## src/rtl/mux_sel_arbiter_if.sv

```systemverilog
// Bus bundle for mux_sel_arbiter: request/lock/data inputs and
// grant/select/result outputs. Master drives requests, slave is the arbiter.
interface mux_sel_arbiter_if;
  logic [3:0] req;
  logic [3:0] lock;
  logic [1:0] d0;
  logic [1:0] d1;
  logic [1:0] d2;
  logic [1:0] d3;
  logic [3:0] gnt;
  logic       s0;
  logic       s1;
  logic [1:0] result;
  logic       valid;
  logic       busy;

  modport master (
    output req, lock, d0, d1, d2, d3,
    input  gnt, s0, s1, result, valid, busy
  );

  modport slave (
    input  req, lock, d0, d1, d2, d3,
    output gnt, s0, s1, result, valid, busy
  );
endinterface

```

## src/rtl/mux_sel_arbiter.sv

```systemverilog
// Round-robin 4-way arbiter steering a shared 4:1 2-bit mux.
// Each tenure lasts HOLD_CYCLES edges or until the holder drops req.
// Optional feature: define MUX_ARB_LOCK_EN to let the granted requester
// extend its tenure by holding lock together with req.
module mux_sel_arbiter #(
  parameter int unsigned HOLD_CYCLES = 1
) (
  input logic               clk,
  input logic               rst_n,
  mux_sel_arbiter_if.slave  bus
);

  typedef enum logic {IDLE, GRANT} state_t;

  localparam logic [3:0] CNT_LOAD = 4'(HOLD_CYCLES - 1);

  state_t     state_q, state_d;
  logic [3:0] gnt_q, gnt_d;
  logic [1:0] sel_q, sel_d;
  logic [1:0] last_q, last_d;
  logic [3:0] cnt_q, cnt_d;
  logic [1:0] result_q, result_d;
  logic       valid_q;

  logic [1:0] winner;
  logic [1:0] mux_data;
  logic       lock_hold;
  logic       tenure_end;

  // Search last+1, last+2, last+3, last; the most recent holder comes last,
  // so it only wins again when nobody else is asking.
  function automatic logic [1:0] rr_pick(input logic [3:0] r, input logic [1:0] base);
    logic [1:0] idx;
    logic       found;
    rr_pick = base;
    found   = 1'b0;
    for (int unsigned k = 1; k <= 4; k++) begin
      idx = base + 2'(k);
      if (!found && r[idx]) begin
        rr_pick = idx;
        found   = 1'b1;
      end
    end
  endfunction

`ifdef MUX_ARB_LOCK_EN
  // Extension only applies to the current holder while it still requests.
  assign lock_hold = bus.lock[sel_q] & bus.req[sel_q];
`else
  logic unused_lock;
  assign unused_lock = ^bus.lock;
  assign lock_hold   = 1'b0;
`endif

  assign winner = rr_pick(bus.req, last_q);

  // Shared data mux driven by the current select.
  always_comb begin
    case (sel_q)
      2'd0:    mux_data = bus.d0;
      2'd1:    mux_data = bus.d1;
      2'd2:    mux_data = bus.d2;
      default: mux_data = bus.d3;
    endcase
  end

  // Next-state, grant, counter and result computation.
  always_comb begin
    state_d    = state_q;
    gnt_d      = gnt_q;
    sel_d      = sel_q;
    last_d     = last_q;
    cnt_d      = cnt_q;
    result_d   = result_q;
    tenure_end = 1'b0;
    case (state_q)
      IDLE: begin
        if (|bus.req) begin
          state_d = GRANT;
          gnt_d   = 4'b0001 << winner;
          sel_d   = winner;
          last_d  = winner;
          cnt_d   = CNT_LOAD;
        end
      end
      GRANT: begin
        result_d   = mux_data;
        tenure_end = (cnt_q == '0) || !bus.req[sel_q];
        if (!tenure_end) begin
          cnt_d = cnt_q - 4'd1;
        end else if (lock_hold) begin
          cnt_d = CNT_LOAD;
        end else if (|bus.req) begin
          gnt_d  = 4'b0001 << winner;
          sel_d  = winner;
          last_d = winner;
          cnt_d  = CNT_LOAD;
        end else begin
          state_d = IDLE;
          gnt_d   = '0;
          cnt_d   = '0;
        end
      end
      default: state_d = IDLE;
    endcase
  end

  // State and output registers; last starts at 3 so requester 0 wins first.
  always_ff @(posedge clk or negedge rst_n) begin
    if (!rst_n) begin
      state_q  <= IDLE;
      gnt_q    <= '0;
      sel_q    <= '0;
      last_q   <= 2'd3;
      cnt_q    <= '0;
      result_q <= '0;
      valid_q  <= 1'b0;
    end else begin
      state_q  <= state_d;
      gnt_q    <= gnt_d;
      sel_q    <= sel_d;
      last_q   <= last_d;
      cnt_q    <= cnt_d;
      result_q <= result_d;
      valid_q  <= (state_q == GRANT);
    end
  end

  assign bus.gnt    = gnt_q;
  assign bus.s0     = sel_q[0];
  assign bus.s1     = sel_q[1];
  assign bus.result = result_q;
  assign bus.valid  = valid_q;
  assign bus.busy   = (state_q == GRANT);

endmodule

```

## src/flat_wrapper.sv

```systemverilog
// flat-port wrapper written by rule: the top's interface ports become plain ports
module mux_sel_arbiter_flat 
#(
  parameter int unsigned HOLD_CYCLES = 1
)
  (clk, rst_n, bus_req, bus_lock, bus_d0, bus_d1, bus_d2, bus_d3, bus_gnt, bus_s0, bus_s1, bus_result, bus_valid, bus_busy);
  mux_sel_arbiter_if bus_i ();
  input logic clk;
  input logic rst_n;
  input wire logic [$bits(bus_i.req)-1:0] bus_req;
  input wire logic [$bits(bus_i.lock)-1:0] bus_lock;
  input wire logic [$bits(bus_i.d0)-1:0] bus_d0;
  input wire logic [$bits(bus_i.d1)-1:0] bus_d1;
  input wire logic [$bits(bus_i.d2)-1:0] bus_d2;
  input wire logic [$bits(bus_i.d3)-1:0] bus_d3;
  output wire logic [$bits(bus_i.gnt)-1:0] bus_gnt;
  output wire logic [$bits(bus_i.s0)-1:0] bus_s0;
  output wire logic [$bits(bus_i.s1)-1:0] bus_s1;
  output wire logic [$bits(bus_i.result)-1:0] bus_result;
  output wire logic [$bits(bus_i.valid)-1:0] bus_valid;
  output wire logic [$bits(bus_i.busy)-1:0] bus_busy;
  assign bus_i.req = bus_req;
  assign bus_i.lock = bus_lock;
  assign bus_i.d0 = bus_d0;
  assign bus_i.d1 = bus_d1;
  assign bus_i.d2 = bus_d2;
  assign bus_i.d3 = bus_d3;
  assign bus_gnt = bus_i.gnt;
  assign bus_s0 = bus_i.s0;
  assign bus_s1 = bus_i.s1;
  assign bus_result = bus_i.result;
  assign bus_valid = bus_i.valid;
  assign bus_busy = bus_i.busy;
  mux_sel_arbiter #(.HOLD_CYCLES(HOLD_CYCLES)) u_core (.clk(clk), .rst_n(rst_n), .bus(bus_i));
endmodule
```

## config.mk

```make
export PLATFORM = ihp-sg13g2
export DESIGN_NAME = mux_sel_arbiter_flat
export DESIGN_NICKNAME = d
export VERILOG_FILES = /design/src/rtl/mux_sel_arbiter_if.sv /design/src/rtl/mux_sel_arbiter.sv /design/src/flat_wrapper.sv
export SDC_FILE = /design/constraint.sdc
export NUM_CORES = 1
export LEC_CHECK = 0
export BUFFER_PORTS_ARGS = -buffer_cell sg13g2_buf_2
export CAP_MARGIN = 20
export CORE_AREA = 24 24 87 90
export DETAILED_ROUTE_END_ITERATION = 16
export DIE_AREA = 0 0 111 114
export GPL_ROUTABILITY_DRIVEN = 0
export GPL_TIMING_DRIVEN = 0
export SLEW_MARGIN = 20
export SYNTH_ARGS = -nofsm -noshare
export SYNTH_HDL_FRONTEND = slang
export SYNTH_SLANG_ARGS = --single-unit
export TNS_END_PERCENT = 5
```

## constraint.sdc

```tcl
create_clock -name clk -period 1 [get_ports clk]
set_input_delay 0.05 -clock clk [delete_from_list [all_inputs] [get_ports clk]]
set_output_delay 0.05 -clock clk [all_outputs]
set_load 0.05 [all_outputs]
```

* Yosys cells after proc, flatten, opt, wreduce, memory -nomap -nowiden
Index checks and enable logic that the tools add are counted.
** Cells by class
- Reduce and logical (&&, ||, !) cells :: 12
- Shift operators :: 1
- $lt $le $gt $ge :: 5
- Eq/ne operators :: 4
- Bitwise gates (word level) :: 1
- Muxes and demuxes :: 34
- Add/subtract/negate cells :: 4
** Operators by type and width (count)
- $mux 4 :: 5
- $mux 2 :: 8
- $pmux 4 s2 :: 2
- $lt 2x3->1 const B :: 5
- $bmux 1 s2 :: 5
- $mux 1 :: 10
- $pmux 2 s2 :: 2
- $pmux 2 s3 :: 1
- $add 2x2->2 const B :: 2
- $logic_not 1->1 :: 4
- $logic_not 4->1 :: 1
- $reduce_or 4->1 :: 1
- $shl 1x2->4 const A :: 1
- $sub 4x1->4 const B :: 1
- $logic_and 1x1->1 :: 3
- $add 2x1->2 const B :: 1
- $eq 2x1->1 const B :: 1
- $eq 2x2->1 const B :: 1
- $logic_not 2->1 :: 1
- $ne 2x1->1 const B :: 1
- $ne 2x2->1 const B :: 1
- $pmux 1 s2 :: 1
- $reduce_and 2->1 :: 1
- $logic_or 1x1->1 :: 1
- $not 1->1 :: 1
** Storage, ports and cells
- Output and inout port bits :: 10
- Flip-flop bits (word level) :: 16
- Logic and storage cells :: 68

* Depth between registers and ports, before layout
Gate-level depths: netlist of the first run.
- Word-level depth :: 17
- Depth in mapped cells :: 5

* Least setup slack after synthesis of the first run
Ideal clock, no wire load.
- Kind :: reg2reg
- Start point :: reg u_core.sel_q[0]
- End point :: reg u_core.gnt_q[0], in the netlist u_core.bus.gnt[0]
- Required time :: 0.877 ns
- Arrival :: 1.077 ns
- Cell stages (with the launch flop) :: 6
- Path buffers :: 0
- Slack :: -0.200 ns
- Path through :: dfrbpq_1 > mux2_2 > a22oi_1 > a21oi_2 > nor2_2 > mux2_1
** On the way
- Word-level cells in the longest chain between the ends :: 6
** RTL lines
- from (decl) :: line mux_sel_arbiter.sv:19 : logic [1:0] sel_q, sel_d;
- from (signal assigned) :: line mux_sel_arbiter.sv:121 : sel_q <= sel_d;
- $bmux 1 s2 :: line mux_sel_arbiter.sv:88 : tenure_end = (cnt_q == '0) || !bus.req[sel_q];
- $mux 1 (not written as such) :: line mux_sel_arbiter.sv:88
- $logic_not 1->1 :: line mux_sel_arbiter.sv:88
- $logic_or 1x1->1 :: line mux_sel_arbiter.sv:88
- $ne 2x2->1 (no line)
- $reduce_and 2->1 (no line)
- to (signal assigned) :: line mux_sel_arbiter.sv:120 : gnt_q <= gnt_d;
- to (decl) :: line mux_sel_arbiter.sv:18 : logic [3:0] gnt_q, gnt_d;
No other way between the ends. The select of a mux whose other input is x is not followed.
A chain may end at the register's enable or synchronous reset.

* Worst setup path after layout of the first run
Same ends and word-level chain as after synthesis.

==> summary.txt, run 1 <==
Floorplanning
  – Tap cells: 0
  – Io pins: 28
  – Core area: 3800 um^2
  – Die Wd: 111 um
  – # rows: 16
  – Full die area: 12700 um^2
  – Die height: 114 um
  – Initial Util: 0.390

GRT
  – Grt total ovfl: 0
  – GR Util All Layers: 0.0348
  – Pin count of the biggest net entering global routing: 9
  – Initial antenna violation count: 0
  – First-pass GRT wire length: 4.54 mm
  – Vias in the first global route: 692

Worst setup path
  – Max Fanout on Critical Path: 5
  – CP Launch Point: u_core.sel_q[0]
  – Critical path class: flop to flop
  – RR Startpoint: u_core.sel_q[0]
  – Worst setup EP type: flop
  – Startpoint Class: flop
  – Max incr delay on CP: 0.21 ns
  – Worst path cell trace: mux2_2 > a22oi_1 > a21oi_2 > nor2_2 > mux2_1
  – Slowest cell on the critical path: dfrbpq_2
  – Crit path arrival time: 1.12 ns
  – CP required: 1.08 ns

STA
  – Fin. max-slew vios: 0
  – Actual slew at the worst max-slew pin: 0.248 ns
  – Max_slew headroom: 0.901
  – Final number of setup-violating endpoints: 11
  – Max-fanout violation count: 0
  – Crit share post-route: 1.05
  – Final count of hold timing violations: 0
  – Fin crit period: 1.05 ns
  – RSZ-0062 raised after global routing: yes
  – Clk_skew: 0.00582 ns
  – Max Fclk: 955 MHz
  – Worst setup margin: -0.0474 ns

Outcome
  – Failing checks: negative setup slack
  – Status: finished with violations

Place
  – Cells after DPL: 97
  – Number of port buffers: 23
  – Worst slack, placed: -0.144 ns
  – Hpwl dp: 2.17 mm

Pwr
  – Net switching fraction of the power: 0.303
  – Max VDD drop: 5.38 mV
  – Sequential share of power: 0.500
  – Logic pwr share: 0.388
  – P_sw: 0.762 mW
  – Leak pwr: 131 nW
  – Internal power: 1.75 mW
  – Total power: 2.51 mW
  – Clock Power Share: 0.112
  – Pwr per Cell Area: 1350 nW/um^2

Routing
  – Highest routed layer: Metal4
  – Router iterations before antenna repair: 4
  – Metal4 wire length: 11 um
  – Final wirelength: 2.91 mm
  – Routed vias: 647
  – Vias/cell: 5.73
  – Drt drc: 0
  – Metal2 WL: 1.71 mm
  – Routed Antenna Nets: 0
  – Initial DRC count: 53
  – Metal3 routed WL: 1.19 mm
  – Mean routed wirelength per cell: 25.8 um

Synthesis
  – Post-synth top flop: dfrbpq_1
  – Cell variety after synth: 23
  – Yosys warns: 1
  – Post-synthesis cell count: 71
  – Avg Inst Size Synth: 20.9 um^2
  – Post-synth net total: 89
  – Mapped Area: 1480 um^2
  – Seq cells post-synth: 16
  – Sequential share of the synthesized area: 0.528

Clocking
  – Worst skew pair latency: 0.19 ns
  – Worst-path clk slew: 0.05 ns
  – Sink Count: 16
  – Root Buffer: buf_2
  – Total CTS buffers: 5
  – Clock tree buffer depth: 2
  – Number of hold buffers added after cts: 0
  – CTS tree: done
  – Htree depth: 2

Cells and area
  – Share of layout cells above drive strength 1: 0.354
  – Final core occ: 0.490
  – Number of fill cells: 221
  – Ant diodes: 0
  – Nets: 130
  – Most frequent cells in the layout: 28 x buf_2, 13 x buf_1, 13 x dfrbpq_1
  – Syn-to-layout area delta: 25.7%
  – Most common cell after layout, fill and taps aside: buf_2
  – Finished Layout Cells: 113

Job
  – MaxCap Viol Count: 0

Hold path
  – Hold crit path type: primary input to asynchronous set/reset pin
stage by stage:
step                TNS [ns]  hold WS (ns)  instance area [um^2]
finish                -0.336        0.0356                  1870
global placement      -0.657         0.263                  1690
global route          -0.958       0.00820                  1870
floorplan             -0.615         0.147                  1490
detailed placement     -1.06         0.224                  1720
CTS                   -0.466        0.0259                  1840
logic make-up (layout without fill, tap and decap cells):
group,count (synthesis),count (layout),share of synthesized area
AOI/OAI and AO/OA,8,8,0.0562
xor gates and xnor gates,1,1,0.00978
buffers and inverters,4,46,0.0147
DFF,16,16,0.528
muxes,15,15,0.213
and+or+nand+nor,27,27,0.178
registers in the layout (all words and copies together) (netlist names):
signal and count:
u_core.bus.gnt 4, u_core.cnt_q 4, u_core.bus.result 2, u_core.last_q 2
u_core.sel_q 2, u_core.bus.busy 1, u_core.bus.valid 1
repair_timing:
item | 4_1_cts | 5_1_grt
gates resized for setup | 3 | 3
setup endpoints to repair | 11 | 11
pin swaps | 4 | 2
setup buffers | 6 | 2
metal layers:
layer,vias to the layer above,track usage
Metal5,-,0
Metal4,0,0
Metal3,6,0.0486
Metal2,293,0.0972
Metal1,348,-
critical path, delay by kind of cell (launching register included):
kind               cells  cell delay, ns
and+or+nand+nor        1            0.15
DFF                    1            0.21
AOI/OAI and AO/OA      2            0.20
muxes                  2            0.37
layout make-up:
class | instances | area [um^2] | share of cell area
timing repair buffer | 34 | 305 | 0.163
clock buffer | 8 | 67.1 | 0.0360
inverter | 4 | 21.8 | 0.0117
multi-input combinational | 51 | 682 | 0.366
sequential | 16 | 789 | 0.423
synthesized netlist by cell type (3+ instances only):
| cell type | n | area (um^2) |
|---|---|---|
| nor3_1 | 6 | 54.4 |
| dfrbpq_1 | 16 | 784 |
| o21ai_1 | 3 | 27.2 |
| inv_1 | 4 | 21.8 |
| nor2_1 | 4 | 29.0 |
| mux2_1 | 11 | 200 |
| nor2b_1 | 3 | 27.2 |
| and2_1 | 3 | 27.2 |
path summary, 6_finish.rpt:
| check | slack [ns] | cells after the start | to |
|---|---|---|---|
| setup / recovery | -0.05 | 5 | u_core.bus.gnt[0] |
| hold reg to reg | 0.28 | 2 | u_core.cnt_q[3] |
| hold / removal | 0.04 | 1 | u_core.cnt_q[1] |
| min in group clk | 0.10 | 3 | u_core.bus.busy |
| max in group asynchronous | 0.42 | 3 | u_core.cnt_q[3] |
| setup reg to reg | -0.05 | 5 | u_core.bus.gnt[0] |
power groups by stage:
stage	sequential, mW	combinational, mW	clock (mW)
after floorplan	1.48	0.473	0
after global placement	1.27	0.900	0
after detailed placement	1.28	0.910	0
after CTS	1.25	0.980	0.292
after global routing	1.28	1.05	0.329
final	1.26	0.976	0.281
Note: power is estimated with default switching activity, not from simulation.
==> run 2, diff against run 1 <==
--- a/config.mk
+++ b/config.mk
@@ -5,7 +5,7 @@
 export SDC_FILE = /design/constraint.sdc
 export NUM_CORES = 1
 export LEC_CHECK = 0
-export BUFFER_PORTS_ARGS = -buffer_cell sg13g2_buf_2
+export BUFFER_PORTS_ARGS = -buffer_cell sg13g2_buf_1
 export CAP_MARGIN = 20
 export CORE_AREA = 24 24 87 90
 export DETAILED_ROUTE_END_ITERATION = 16
==> summary.txt, run 2 (synthesis results as in run 1) <==
Outcome
  – Failing checks: negative setup slack
  – Status: finished with violations

STA
  – Final count of hold timing violations: 0 (unchanged)
  – Crit share post-route: 1.06 (+0.00805)
  – Clk_skew: 0.000589 ns (-0.00523 ns)
  – Max_slew headroom: 0.904 (+0.00260)
  – RSZ-0062 raised after global routing: yes
  – Fin crit period: 1.06 ns (+0.00805 ns)
  – Max-fanout violation count: 0 (unchanged)
  – Final number of setup-violating endpoints: 11 (unchanged)
  – Max Fclk: 947 MHz (-0.76%)
  – Actual slew at the worst max-slew pin: 0.241 ns (-0.00653 ns)
  – Min Hold Slack: 0.0512 ns (+0.0156 ns)
  – Fin. max-slew vios: 0 (unchanged)
  – Worst setup margin: -0.0555 ns (-0.00805 ns)

Worst setup path
  – Startpoint Class: flop
  – Max Fanout on Critical Path: 5 (unchanged)
  – Crit path buf inv count: 0 (unchanged)
  – Worst setup EP type: flop
  – Max incr delay on CP: 0.21 ns (about the same)
  – CP Launch Point: u_core.sel_q[0]
  – Register-to-Register Path Depth: 5 (unchanged)
  – CP required: 1.07 ns (about the same)
  – RR Startpoint: u_core.sel_q[0]
  – CP Capture Point: u_core.bus.gnt[1]
  – Crit path arrival time: 1.13 ns (about the same)
  – Worst path cell trace: mux2_2 > a22oi_1 > a21oi_2 > nor2_2 > mux2_1
  – Top delay family on crit path: multiplexers
  – RR Endpoint: u_core.bus.gnt[1]
  – Critical path class: flop to flop
  – Reg-to-reg setup timing slack: -0.06 ns (about the same)
  – CP Depth: 5 (unchanged)
  – Slowest cell on the critical path: dfrbpq_2

Clocking
  – Total CTS buffers: 5 (unchanged)
  – Number of hold buffers added after cts: 0 (unchanged)
  – Worst-path clk slew: 0.05 ns (about the same)
  – CTS tree: done
  – Root Buffer: buf_2
  – Htree depth: 2 (unchanged)
  – Worst skew pair latency: 0.18 ns (about the same)
  – Clock tree buffer depth: 2 (unchanged)
  – Sink Count: 16 (unchanged)

Job
  – MaxCap Viol Count: 0 (unchanged)

Pwr
  – Clock Power Share: 0.114 (+0.002)
  – Pwr per Cell Area: 1370 nW/um^2 (+1.4%)
  – P_sw: 0.758 mW (-0.58%)
  – Internal power: 1.71 mW (-2.4%)
  – Logic pwr share: 0.377 (-0.011)
  – Sequential share of power: 0.509 (+0.009)
  – Max VDD drop: 5.86 mV (+8.8%)
  – Net switching fraction of the power: 0.307 (+0.00386)
  – Leak pwr: 134 nW (+1.8%)

Routing
  – Mean routed wirelength per cell: 26.0 um (+1.0%)
  – Routed vias: 651 (+0.62%)
  – Routed Antenna Nets: 0 (unchanged)
  – Router iterations before antenna repair: 4 (unchanged)
  – Drt drc: 0 (unchanged)
  – Final wirelength: 2.89 mm (-0.79%)
  – Initial DRC count: 34 (-36%)
  – Vias/cell: 5.86 (+2.4%)

Floorplanning
  – Initial Util: 0.390 (unchanged)
  – Die height: 114 um (unchanged)
  – Core area: 3800 um^2 (unchanged)
  – Full die area: 12700 um^2 (unchanged)
  – Io pins: 28 (unchanged)
  – Tap cells: 0 (unchanged)
  – # rows: 16 (unchanged)
  – Die Wd: 111 um (unchanged)

Cells and area
  – Nets: 128 (-1.5%)
  – Most common cell after layout, fill and taps aside: buf_1
  – Most frequent cells in the layout: 34 x buf_1, 13 x dfrbpq_1, 11 x mux2_1
  – Syn-to-layout area delta: 21.6%
  – Finished Layout Cells: 111 (-1.8%)
  – Final core occ: 0.475 (-0.0157)
  – Share of layout cells above drive strength 1: 0.144 (-0.210)
  – Ant diodes: 0 (unchanged)
  – Number of fill cells: 226 (+2.3%)

GRT
  – First-pass GRT wire length: 4.75 mm (+4.8%)
  – Pin count of the biggest net entering global routing: 9 (unchanged)
  – Initial antenna violation count: 0 (unchanged)
  – Grt total ovfl: 0 (unchanged)
  – Vias in the first global route: 717 (+3.6%)
  – GR Util All Layers: 0.0356 (+0.000822)

Place
  – Cells after DPL: 97 (unchanged)
  – Hpwl dp: 2.23 mm (+2.8%)
  – Number of port buffers: 23 (unchanged)

Hold path
  – Hold crit path type: primary input to asynchronous set/reset pin
[run 2: worst register-to-register path, stage by stage, from the launching register on]
cell and delay, ns:
dfrbpq_2 0.21, mux2_2 0.18, a22oi_1 0.13, a21oi_2 0.08, nor2_2 0.15, mux2_1 0.19
[run 2: metal layers]
layer / wire, um / global-route usage
Metal4: 25 / 0
Metal5: 0 / 0
Metal2: 1670 / 0.0976
Metal3: 1190 / 0.0512
[run 2: power by group through the flow]
stage                     logic [mW]  clock network, mW  registers [mW]
after floorplan                0.473                  0            1.48
after global placement         0.865                  0            1.27
after detailed placement       0.870                  0            1.28
after CTS                      0.945              0.290            1.25
after global routing            1.02              0.319            1.28
final                          0.931              0.281            1.26
[run 2: timing repair]
item                                    4_1_cts  5_1_grt
resized for setup                             4        1
pin swaps                                     4        2
endpoints found under the setup margin       11       11
setup buffers                                 6        0
[run 2: metrics by stage]
stage | setup TNS [ns] | area [um^2] | setup WS, ns | total power [mW]
global route | -1.00 | 1810 | -0.108 | 2.62
finish | -0.382 | 1810 | -0.0555 | 2.47
CTS | -0.413 | 1800 | -0.0594 | 2.49
floorplan | -0.615 | 1490 | -0.0860 | 1.96
global placement | -0.631 | 1650 | -0.0981 | 2.13
detailed placement | -1.04 | 1670 | -0.139 | 2.15
[run 2: how the worst min path moves through the flow]
stage | slack (ns) | end | start
CTS | 0.05 | u_core.cnt_q[1] | rst_n
finish | 0.05 | u_core.cnt_q[1] | rst_n
floorplan | 0.15 | u_core.bus.busy | rst_n
global placement | 0.26 | u_core.cnt_q[3] | u_core.cnt_q[3]
detailed placement | 0.25 | u_core.cnt_q[1] | rst_n
global route | 0.04 | u_core.cnt_q[1] | rst_n
[run 2: area by class of cell]
| cell class | count | area [um^2] | area share |
|---|---|---|---|
| inverter | 4 | 21.8 | 0.0121 |
| multi-input combinational | 51 | 679 | 0.376 |
| timing repair buffer | 32 | 249 | 0.138 |
| clock buffer | 8 | 67.1 | 0.0372 |
| sequential | 16 | 789 | 0.437 |
==> run 3, diff against run 2 <==
--- a/config.mk
+++ b/config.mk
@@ -12,6 +12,7 @@
 export DIE_AREA = 0 0 111 114
 export GPL_ROUTABILITY_DRIVEN = 0
 export GPL_TIMING_DRIVEN = 0
+export HOLD_SLACK_MARGIN = 0.06
 export SLEW_MARGIN = 20
 export SYNTH_ARGS = -nofsm -noshare
 export SYNTH_HDL_FRONTEND = slang
==> constraint.sdc (replaced) <==
create_clock -name clk -period 0.9 [get_ports clk]
set_input_delay 0.045 -clock clk [delete_from_list [all_inputs] [get_ports clk]]
set_output_delay 0.045 -clock clk [all_outputs]
set_load 0.05 [all_outputs]
==> summary.txt, run 3 (synthesis results as in run 1) <==
Floorplanning
  – # rows: 16 (unchanged)
  – Full die area: 12700 um^2 (unchanged)
  – Tap cells: 0 (unchanged)
  – Io pins: 28 (unchanged)
  – Die Wd: 111 um (unchanged)
  – Die height: 114 um (unchanged)
  – Initial Util: 0.390 (unchanged)
  – Core area: 3800 um^2 (unchanged)

Cells and area
  – Share of layout cells above drive strength 1: 0.152 (+0.00764)
  – Nets: 129 (+0.78%)
  – Final Cell Area: 1830 um^2 (+1.1%)
  – Most frequent cells in the layout: 34 x buf_1, 13 x dfrbpq_1, 11 x mux2_1
  – Syn-to-layout area delta: 23.0%
  – Final core occ: 0.480 (+0.00525)
  – Most common cell after layout, fill and taps aside: buf_1
  – Number of fill cells: 224 (-0.88%)
  – Ant diodes: 0 (unchanged)

Hold path
  – Hold crit path type: primary input to flop
  – Hold Path End: u_core.bus.busy
  – Hold_sp: bus_req[1]
  – Worst Hold Depth: 3

Worst setup path
  – Max Fanout on Critical Path: 5 (unchanged)
  – Crit path arrival time: 1.13 ns (about the same)
  – Critical path class: flop to flop
  – CP required: 0.97 ns (-0.10 ns)
  – Max incr delay on CP: 0.21 ns (about the same)
  – RR Startpoint: u_core.sel_q[0]
  – Register-to-Register Path Depth: 5 (unchanged)
  – Slowest cell on the critical path: dfrbpq_2
  – CP Launch Point: u_core.sel_q[0]
  – RR Endpoint: u_core.bus.gnt[1]
  – Reg-to-reg setup timing slack: -0.16 ns (-0.10 ns)
  – Worst path cell trace: mux2_2 > a22oi_1 > a21oi_2 > nor2_2 > mux2_1
  – Worst setup EP type: flop
  – Startpoint Class: flop

Clocking
  – CTS tree: done
  – Htree depth: 2 (unchanged)
  – Sink Count: 16 (unchanged)
  – Worst-path clk slew: 0.05 ns (about the same)
  – Root Buffer: buf_2
  – Worst skew pair latency: 0.18 ns (about the same)
  – Clock tree buffer depth: 2 (unchanged)
  – Total CTS buffers: 5 (unchanged)

Place
  – Hpwl dp: 2.23 mm (unchanged)
  – Area after DPL: 1670 um^2 (unchanged)
  – Number of port buffers: 23 (unchanged)

Pwr
  – Leak pwr: 133 nW (-0.51%)
  – Total power: 2.75 mW (+11%)
  – Pwr per Cell Area: 1510 nW/um^2 (+10%)
  – Max VDD drop: 6.65 mV (+14%)

STA
  – Worst setup margin: -0.156 ns (-0.101 ns)
  – Crit share post-route: 1.17 (+0.118)
  – Max Fclk: 947 MHz (about the same)
  – Max_slew headroom: 0.904 (unchanged)
  – Actual slew at the worst max-slew pin: 0.241 ns (unchanged)
  – Max-fanout violation count: 0 (unchanged)
  – Fin. max-slew vios: 0 (unchanged)
  – Clk_skew: 0.000588 ns (-0.00000164 ns)
  – Fin crit period: 1.06 ns (+0.000511 ns)
  – Final count of hold timing violations: 0 (unchanged)
  – Min Hold Slack: 0.144 ns (+0.0933 ns)
  – Final number of setup-violating endpoints: 11 (unchanged)
  – RSZ-0062 raised after global routing: yes

GRT
  – Pin count of the biggest net entering global routing: 9 (unchanged)
  – Grt total ovfl: 0 (unchanged)
  – Initial antenna violation count: 0 (unchanged)
  – Vias in the first global route: 724 (+0.98%)
  – GR Util All Layers: 0.0357 (+0.000164)
  – First-pass GRT wire length: 4.78 mm (+0.59%)

Routing
  – Routed Antenna Nets: 0 (unchanged)
  – Final wirelength: 2.91 mm (+0.66%)
  – Mean routed wirelength per cell: 25.9 um (-0.24%)
  – Metal2 WL: 1.68 mm (+0.54%)
  – Metal3 routed WL: 1.20 mm (+0.84%)
  – Router iterations before antenna repair: 4 (unchanged)
  – Routed vias: 656 (+0.77%)
  – Highest routed layer: Metal4
  – Vias/cell: 5.86 (-0.13%)
  – Drt drc: 0 (unchanged)
  – Metal4 wire length: 25 um (unchanged)
  – Initial DRC count: 25 (-26%)

Outcome
  – Status: finished with violations
  – Failing checks: negative setup slack

Job
  – MaxCap Viol Count: 0 (unchanged)
## run 3: power by group
group	internal, mW	total, mW	switching, mW
Sequential	1.28	1.40	0.124
Combinational	0.483	1.04	0.557
Clock	0.147	0.312	0.165
## run 3: per-layer routing
metal,vias to the layer above,global-route usage
Metal1,348,-
Metal2,299,0.0976
Metal3,9,0.0517
Metal4,0,0
Metal5,-,0
## run 3: cell type report
cell class                      count  area [um^2]  area share
Clock buffer                        8         67.1      0.0368
Inverter                            4         21.8      0.0119
Multi-Input combinational cell     51          682       0.374
Sequential cell                    16          789       0.432
Timing Repair Buffer               33          265       0.145
## run 3: through the flow
stage,TNS (ns),setup slack [ns],cells
floorplan,-1.69,-0.186,71
global placement,-1.57,-0.198,94
detailed placement,-2.16,-0.239,97
CTS,-1.51,-0.159,112
global route,-2.10,-0.208,112
finish,-1.49,-0.156,112
## run 3: worst max path at each step
stage	to	slack (ns)	cells after the start
6_report	u_core.bus.gnt[1]	-0.16	5
5_1_grt	u_core.bus.gnt[3]	-0.21	5
4_1_cts	u_core.bus.gnt[1]	-0.16	5
3_5_place_dp	u_core.bus.gnt[1]	-0.24	6
3_3_place_gp	u_core.bus.gnt[3]	-0.20	5
2_1_floorplan	u_core.bus.gnt[0]	-0.19	5
## run 3: worst max-delay path, delay by kind of cell, from the launching register on
kind / cells / cell delay, ns
mux: 2 / 0.37
compound gates: 2 / 0.21
flops: 1 / 0.21
simple gates: 1 / 0.15
## run 3: repair_timing
item                                    CTS  global route
endpoints found under the setup margin   12            12
cloned                                    0             0
hold buffers                              1             0
endpoints found under the hold margin     1             0
setup buffers                             6             0
pin swaps                                 4             2
gates resized for setup                   4             2
